$ cat src/rtl/uart_pkg.sv
// uart_pkg
//   Shared definitions for the bus-mapped UART transmitter:
//   - tx_state_e : serialiser FSM states
//   - REG_*      : register offsets, selected by busAddr[3:2]
//   - STAT_*     : bit positions inside the STATUS register
//   - CTRL_*     : bit positions inside the CTRL register
package uart_pkg;

  typedef enum logic [1:0] {
    IDLE  = 2'd0,
    START = 2'd1,
    DATA  = 2'd2,
    STOP  = 2'd3
  } tx_state_e;

  localparam logic [1:0] REG_TXDATA = 2'd0;
  localparam logic [1:0] REG_STATUS = 2'd1;
  localparam logic [1:0] REG_CTRL   = 2'd2;

  localparam int STAT_BUSY      = 0;
  localparam int STAT_FULL      = 1;
  localparam int STAT_EMPTY     = 2;
  localparam int STAT_OVF       = 3;
  localparam int STAT_COUNT_LSB = 4;

  localparam int CTRL_EN     = 0;
  localparam int CTRL_IRQ_EN = 1;

endpackage

$ cat src/rtl/sync_fifo.sv
// sync_fifo
//   Single-clock FIFO with a combinational head read, so a pop can load the
//   head entry into the serialiser on the same edge that retires it.
// Ports
//   clk    in   system clock, rising edge
//   reset  in   asynchronous active-low reset (empties the FIFO)
//   push   in   write wData this edge (dropped when full unless popping too)
//   pop    in   retire the head entry this edge (ignored when empty)
//   wData  in   WIDTH-bit entry to store
//   rData  out  head entry
//   full   out  DEPTH entries stored
//   empty  out  no entries stored
//   count  out  number of stored entries, $clog2(DEPTH)+1 bits
module sync_fifo #(
  parameter int WIDTH = 8,
  parameter int DEPTH = 16
) (
  input  logic                     clk,
  input  logic                     reset,
  input  logic                     push,
  input  logic                     pop,
  input  logic [WIDTH-1:0]         wData,
  output logic [WIDTH-1:0]         rData,
  output logic                     full,
  output logic                     empty,
  output logic [$clog2(DEPTH):0]   count
);

  localparam int AW = $clog2(DEPTH);

  logic [WIDTH-1:0] mem [DEPTH];
  logic [AW-1:0]    wrPtrReg;
  logic [AW-1:0]    rdPtrReg;
  logic [AW:0]      countReg;
  logic             doPush;
  logic             doPop;

  assign full  = (countReg == (AW+1)'(DEPTH));
  assign empty = (countReg == '0);
  assign count = countReg;
  assign rData = mem[rdPtrReg];

  // A push into a full FIFO still lands when the head leaves on the same edge.
  assign doPop  = pop && !empty;
  assign doPush = push && (!full || doPop);

  // Storage carries no reset; only the pointers define what is valid.
  always_ff @(posedge clk) begin
    if (doPush) begin
      mem[wrPtrReg] <= wData;
    end
  end

  // Pointers are AW bits wide, so they wrap modulo DEPTH on their own.
  always_ff @(posedge clk or negedge reset) begin
    if (!reset) begin
      wrPtrReg <= '0;
      rdPtrReg <= '0;
      countReg <= '0;
    end else begin
      if (doPush) begin
        wrPtrReg <= wrPtrReg + 1'b1;
      end
      if (doPop) begin
        rdPtrReg <= rdPtrReg + 1'b1;
      end
      case ({doPush, doPop})
        2'b10:   countReg <= countReg + 1'b1;
        2'b01:   countReg <= countReg - 1'b1;
        default: countReg <= countReg;
      endcase
    end
  end

endmodule

$ cat src/rtl/bus_uart_tx.sv
// bus_uart_tx
//   Memory-mapped 8N1 UART transmitter on the CPU data bus. The CPU stores
//   bytes to TXDATA; they queue in a FIFO and a baud-timed FSM shifts them
//   out LSB first on tx. Registers sit in a 4 KB window at BASE_ADDR,
//   decoded on busAddr[3:2]:
//     0x0 TXDATA  W: push byte         R: 0
//     0x4 STATUS  R: busy/full/empty/ovf/count   W: bit3=1 clears ovf
//     0x8 CTRL    RW: [0] en, [1] irq_en
// Ports
//   clk       in   system clock, rising edge
//   reset     in   asynchronous active-low reset
//   busWe     in   bus write strobe
//   busAddr   in   bus byte address
//   busWData  in   bus write data
//   busRData  out  register read data (combinational, 0 when not selected)
//   sel       out  address falls in this block's window
//   tx        out  serial line, idle high
//   irq       out  level interrupt: FIFO drained and line idle (registered)
module bus_uart_tx
  import uart_pkg::*;
#(
  parameter int          CLK_HZ     = 100_000_000,
  parameter int          BAUD       = 9600,
  parameter int          FIFO_DEPTH = 16,
  parameter logic [31:0] BASE_ADDR  = 32'h1000_0000
) (
  input  logic        clk,
  input  logic        reset,
  input  logic        busWe,
  input  logic [31:0] busAddr,
  input  logic [31:0] busWData,
  output logic [31:0] busRData,
  output logic        sel,
  output logic        tx,
  output logic        irq
);

  localparam int DIV  = CLK_HZ / BAUD;
  localparam int CW   = (DIV > 1) ? $clog2(DIV) : 1;
  localparam int CNTW = $clog2(FIFO_DEPTH) + 1;

  // ---------------- bus decode ----------------
  logic [1:0] regOff;
  logic       wrEn;
  logic       pushReq;
  logic       ovfClr;
  logic       ctrlWr;
  logic       unusedBits;

  assign sel     = (busAddr[31:12] == BASE_ADDR[31:12]);
  assign regOff  = busAddr[3:2];
  assign wrEn    = busWe && sel;
  assign pushReq = wrEn && (regOff == REG_TXDATA);
  assign ovfClr  = wrEn && (regOff == REG_STATUS) && busWData[STAT_OVF];
  assign ctrlWr  = wrEn && (regOff == REG_CTRL);

  // Address bits inside the window beyond the register index, and the upper
  // write-data bits, carry no meaning for this block.
  assign unusedBits = ^{busAddr[11:4], busAddr[1:0], busWData[31:8]};

  // ---------------- FIFO ----------------
  logic            popReq;
  logic [7:0]      fifoRData;
  logic            fifoFull;
  logic            fifoEmpty;
  logic [CNTW-1:0] fifoCount;

  sync_fifo #(
    .WIDTH (8),
    .DEPTH (FIFO_DEPTH)
  ) txFifo (
    .clk   (clk),
    .reset (reset),
    .push  (pushReq),
    .pop   (popReq),
    .wData (busWData[7:0]),
    .rData (fifoRData),
    .full  (fifoFull),
    .empty (fifoEmpty),
    .count (fifoCount)
  );

  // ---------------- control / status registers ----------------
  logic enReg;
  logic irqEnReg;
  logic ovfReg;
  logic irqReg;
  logic busy;

  tx_state_e stateReg, stateNext;
  logic [CW-1:0] baudReg, baudNext;
  logic [2:0]    bitReg, bitNext;
  logic [7:0]    shiftReg, shiftNext;
  logic          txReg, txNext;
  logic          baudDone;

  assign busy = (stateReg != IDLE);

  always_ff @(posedge clk or negedge reset) begin
    if (!reset) begin
      enReg    <= 1'b0;
      irqEnReg <= 1'b0;
      ovfReg   <= 1'b0;
      irqReg   <= 1'b0;
    end else begin
      if (ctrlWr) begin
        enReg    <= busWData[CTRL_EN];
        irqEnReg <= busWData[CTRL_IRQ_EN];
      end
      // A byte is lost only when full and the FSM is not popping this edge.
      if (pushReq && fifoFull && !popReq) begin
        ovfReg <= 1'b1;
      end else if (ovfClr) begin
        ovfReg <= 1'b0;
      end
      irqReg <= irqEnReg && fifoEmpty && !busy;
    end
  end

  always_comb begin
    busRData = '0;
    if (sel) begin
      case (regOff)
        REG_STATUS: begin
          busRData[STAT_BUSY]                 = busy;
          busRData[STAT_FULL]                 = fifoFull;
          busRData[STAT_EMPTY]                = fifoEmpty;
          busRData[STAT_OVF]                  = ovfReg;
          busRData[STAT_COUNT_LSB +: CNTW]    = fifoCount;
        end
        REG_CTRL: begin
          busRData[CTRL_EN]     = enReg;
          busRData[CTRL_IRQ_EN] = irqEnReg;
        end
        default: busRData = '0;
      endcase
    end
  end

  // ---------------- serialiser FSM ----------------
  // Every state entry restarts the baud counter, so each bit is exactly DIV
  // clocks and a back-to-back frame starts on the edge the stop bit ends.
  assign baudDone = (baudReg == CW'(DIV - 1));

  always_comb begin
    stateNext = stateReg;
    baudNext  = baudReg + 1'b1;
    bitNext   = bitReg;
    shiftNext = shiftReg;
    popReq    = 1'b0;
    case (stateReg)
      IDLE: begin
        baudNext = '0;
        if (enReg && !fifoEmpty) begin
          popReq    = 1'b1;
          shiftNext = fifoRData;
          stateNext = START;
        end
      end
      START: begin
        if (baudDone) begin
          baudNext  = '0;
          bitNext   = '0;
          stateNext = DATA;
        end
      end
      DATA: begin
        if (baudDone) begin
          baudNext  = '0;
          shiftNext = shiftReg >> 1;
          if (bitReg == 3'd7) begin
            stateNext = STOP;
          end else begin
            bitNext = bitReg + 1'b1;
          end
        end
      end
      STOP: begin
        if (baudDone) begin
          baudNext = '0;
          if (enReg && !fifoEmpty) begin
            popReq    = 1'b1;
            shiftNext = fifoRData;
            stateNext = START;
          end else begin
            stateNext = IDLE;
          end
        end
      end
      default: begin
        baudNext  = '0;
        stateNext = IDLE;
      end
    endcase

    // tx is registered from the next state so the line is glitch-free and
    // changes on the same edge as the state.
    case (stateNext)
      START:   txNext = 1'b0;
      DATA:    txNext = shiftNext[0];
      default: txNext = 1'b1;
    endcase
  end

  always_ff @(posedge clk or negedge reset) begin
    if (!reset) begin
      stateReg <= IDLE;
      baudReg  <= '0;
      bitReg   <= '0;
      shiftReg <= '0;
      txReg    <= 1'b1;
    end else begin
      stateReg <= stateNext;
      baudReg  <= baudNext;
      bitReg   <= bitNext;
      shiftReg <= shiftNext;
      txReg    <= txNext;
    end
  end

  assign tx  = txReg;
  assign irq = irqReg;

endmodule

$ cat config.mk
export PLATFORM = asap7
export DESIGN_NAME = bus_uart_tx
export DESIGN_NICKNAME = d
export VERILOG_FILES = /design/src/rtl/uart_pkg.sv /design/src/rtl/sync_fifo.sv /design/src/rtl/bus_uart_tx.sv
export SDC_FILE = /design/constraint.sdc
export NUM_CORES = 1
export LEC_CHECK = 0
export BUFFER_PORTS_ARGS = -buffer_cell BUFx4_ASAP7_75t_R
export CAP_MARGIN = 0
export CORE_MARGIN = 2
export CORE_UTILIZATION = 54
export CORNER = TC
export CTS_CLUSTER_SIZE = 25
export DETAILED_ROUTE_END_ITERATION = 8
export PLACE_DENSITY = 0.88
export SETUP_SLACK_MARGIN = 30.0
export SYNTH_ARGS = -nofsm -noshare
export SYNTH_HDL_FRONTEND = slang
export SYNTH_SLANG_ARGS = --single-unit
$ cat constraint.sdc
# times in ps, capacitances in fF
create_clock -name clk -period 460 [get_ports clk]
set_clock_uncertainty 10 [all_clocks]
set_input_delay 92 -clock clk [delete_from_list [all_inputs] [get_ports clk]]
set_output_delay 92 -clock clk [all_outputs]
set_load 5 [all_outputs]
==> impl_results.md <==
- Status: finished clean
- Number of detailed-route iterations in the first pass: 4
- Clock network fraction of design power: roughly half
- X dimension of the die: just under 20 um
- Dominant register cell in the synthesized netlist: DFFHQNx1
- I/O Buffers: between 40 and 50
- Arrival time of data at the critical path endpoint: between 500 and 600 ps
- Worst Slack Setup Final: 16.6 ps
- Buffers and inverters on the worst path: 1
- Layout area overhead: 8.11%
- Cell area after technology mapping: about 140 um2
- Sum of routed wire length over all layers: roughly 2.9 mm
- Chain of cells forming the critical path: OR4x2, OR3x1, OA31x2, OAI21x1, BUFx10, AO21x1, OA21x2
- Initial cell density of the core: between 50% and 60%
- Worst stage delay on the critical path: just under 80 ps
- Maximum level of the CTS H-tree: 4
- Vias per std cell: 7.92
- Deepest clock path buffer count: 2
- Mean instance size in the synthesized netlist: between 0.1 and 0.15 um2
- Root cell of the clock tree: BUFx4
- Most repeated cell in the gate-level netlist after synthesis: INVx1
- Post-layout minimum cycle time: between 400 and 500 ps
- Post-layout net count: 1,220
- Internal Pwr Total: about 660 uW
- M2 Wirelength: 941 um
- Setup total negative slack: 0 ps
- Crit Path Max Fanout: 131
- Synth async-reset ratio: a little over a quarter
- Yosys Warn Count: 1
- Compound-cell area share of the yosys netlist: between 20% and 30%
- Count of final max-slew check failures: 0
- Max transition margin: between 10 and 15%
- Worst slack at placement: between 3 and 4 ps
- Portion of the clock cycle consumed by the worst path in the final layout: 96.4%
- Half-perimeter wire length of the detailed placement result: 1.93 mm
- Clock latency reported for the late side of the worst-skew pair: 87 ps
- Fillers: about 1,200
- Antenna diode instance count: 0
- Global-route wire length before repair: about 4.5 mm
- Top delay family on crit path: compound AO/OA/AOI/OAI gates
- Detailed-route via count: around 10,000
- Maximum number of pins on one net before global-route repair: roughly 130
- DRC violations left: 0
- Critical-path cell with the highest stage delay: DFFASRHQNx1
- Number of flip-flops and latches in the synthesized netlist: 173
- Cell count after placement: 1,246
- Number of hold buffers added after CTS: 0
- Cts repair resizes: 0
- Setup fix buffers added after clock tree synthesis: 0
- Worst supply voltage drop on vdd: roughly 2.3 mV
- TritonCTS sink count: around 170
- Multi-input gate area in the final layout: ~66 um2
- Total CTS buffers: 17
- Cell Pwr Density: between 5000 and 6000 nW/um2
- Gate Count Post-Synth: around 1,100
- Element type at the critical path end: register
- Via count of the first global-routing pass: about 8,900
- Count of placed standard cells in the final layout, fillers left out: ~1,300
- Worst Path Class, Setup: reg2reg
- Measured slew at the worst slew-check pin: roughly 280 ps
- Final Setup Violations: 0
- Area occupied by registers: ~54 um2
- Most used standard cells in the synthesized netlist: INVx1 (170), OA21x2 (135), AO21x1 (134)
- Fraction of layout cells with a size suffix above 1: 29.0%
- I/O pin cnt: around 100
- NetSw: between 150 and 200 uW
- Cell types with the largest area share after synthesis: DFFHQNx1 (28%), DFFASRHQNx1 (13%), OA21x2 (10%), AO21x1 (8.7%), OA211x2 (5.8%)
- Adder-Cell Fraction of Synth Area: 0.302%
- Total die area: 393 um2
- Worst hold margin: about 13 ps
- Mean routed wirelength per cell: between 2 and 2.5 um
- Count of max-cap constraint violations: 0
- Setup repair after global routing missed its margin: no
- Worst hold path class: in2async
- Share of Yosys cell area claimed by the top area cell type: 27.6%
- Parity-gate share of the synthesized area counting xor and xnor cells: under 10%
- Number of distinct standard cells referenced by the synthesized netlist: 35
- Leakage: 0.153 uW
- Placeable core area: 242 um2
- Number of failing hold endpoints at the final stage: 0
- M3 wire length: approximately 1.5 mm
- Final GP Congestion: between 0.6 and 0.7
- Antenna viol nets, final: 0
- Routed wl M4: 364 um
- Site row count: 57
- Iter 0 DRT Violations: between 400 and 500
- Combinational family with the most area after synthesis: compound AO/OA/AOI/OAI gates
- Crit path launch type: register
- Sw frac: 22.6%
- Post-synthesis simple-gate area fraction: between 15 and 20%
- Sequential share of the synthesized area: a little over 40%
- Share of total power in combinational logic: under 10%
- Worst path required time: about 520 ps
- Post-CTS clock slew at the launch and capture registers of the worst setup and hold paths: about 17 ps
- GR Overflow Total: 0
- TritonCTS clock tree: built
- Overall global routing resource usage: under 10%
- Die H: a little under 20 um
- Post-synthesis cell type with the largest combined area: DFFHQNx1
- Sequential fraction of design power: between 40 and 50%
- Highest achievable clock rate: 2260 MHz
## power groups by stage
stage | clock (uW) | sequential, uW | combinational [uW]
3_5_place_dp | 0 | 415 | 29.9
4_1_cts | 421 | 402 | 30.0
5_1_grt | 433 | 401 | 32.0
6_report | 422 | 401 | 30.3
2_1_floorplan | 0 | 415 | 19.6
3_3_place_gp | 0 | 415 | 29.7
## metrics by stage
| stage | area (um2) | power (uW) | utilization, % |
|---|---|---|---|
| after floorplan | 138 | 434 | - |
| after global routing | 146 | 866 | 60.4 |
| after detailed placement | 140 | 445 | 58.0 |
| after global placement | 140 | 444 | 58.0 |
| final | 146 | 854 | 60.4 |
| after CTS | 146 | 853 | 60.4 |
## state kept, by name (all words and copies together) (netlist names)
| signal | count |
|---|---|
| stateReg | 2 |
| txFifo.wrPtrReg | 4 |
| irq | 1 |
| enReg | 1 |
| tx | 1 |
| irqEnReg | 1 |
| baudReg | 14 |
| bitReg | 3 |
| txFifo.rdPtrReg | 4 |
| txFifo.mem | 128 |
| ovfReg | 1 |
| shiftReg | 8 |
| txFifo.count | 5 |
## metal layers
layer	vias up	GRT usage, %
M6	0	0
M3	780	18.4
M4	93	2.44
M7	-	0
M1	3782	-
M2	5468	19.2
M5	2	2.45
## cell families (layout without fill, tap and decap cells)
group                      after synthesis  count (layout)
other                                    2              68
adders and majority gates                2               2
xor gates and xnor gates                13              13
AOI/OAI and AO/OA                      364             364
and+or+nand+nor                        283             283
DFF                                    173             173
buffers and inverters                  264             261
## cells in the final DEF, fill, tap and decap left out, types with 20 or more instances in the layout
cell type and n:
DFFHQNx1 128, BUFx4 45, AND3x1 53, OA211x2 67, OR3x1 42, NAND2x1 89
OR5x1 22, TIEHIx1 45, BUFx10 20, OA21x2 135, AO21x1 134, DFFASRHQNx1 45
INVx1 171, TIELOx1 23
## layout make-up
type	count	area share, %
sequential	173	37.2
tie	68	2.04
clock inverter	6	0.329
timing repair buffer	59	4.13
multi-input combinational	662	45.2
inverter	170	5.09
tap	114	2.28
clock buffer	26	3.72
## path summary, 6_finish.rpt
path,start,to,slack (ps),depth (start not counted)
max,baudReg[0]$_DFF_PN0_,txFifo.mem[14][7]$_DFFE_PP_,17,7
min,reset,baudReg[11]$_DFF_PN0_,13,1
max reg2reg,baudReg[0]$_DFF_PN0_,txFifo.mem[14][7]$_DFFE_PP_,17,7
min reg2reg,bitReg[2]$_DFFE_PN0P_,bitReg[2]$_DFFE_PN0P_,53,1
max in group asynchronous,reset,tx$_DFF_PN1_,355,1
min in group clk,busWData[2],txFifo.mem[6][2]$_DFFE_PP_,43,2
Power figures use the tool's default switching activity.
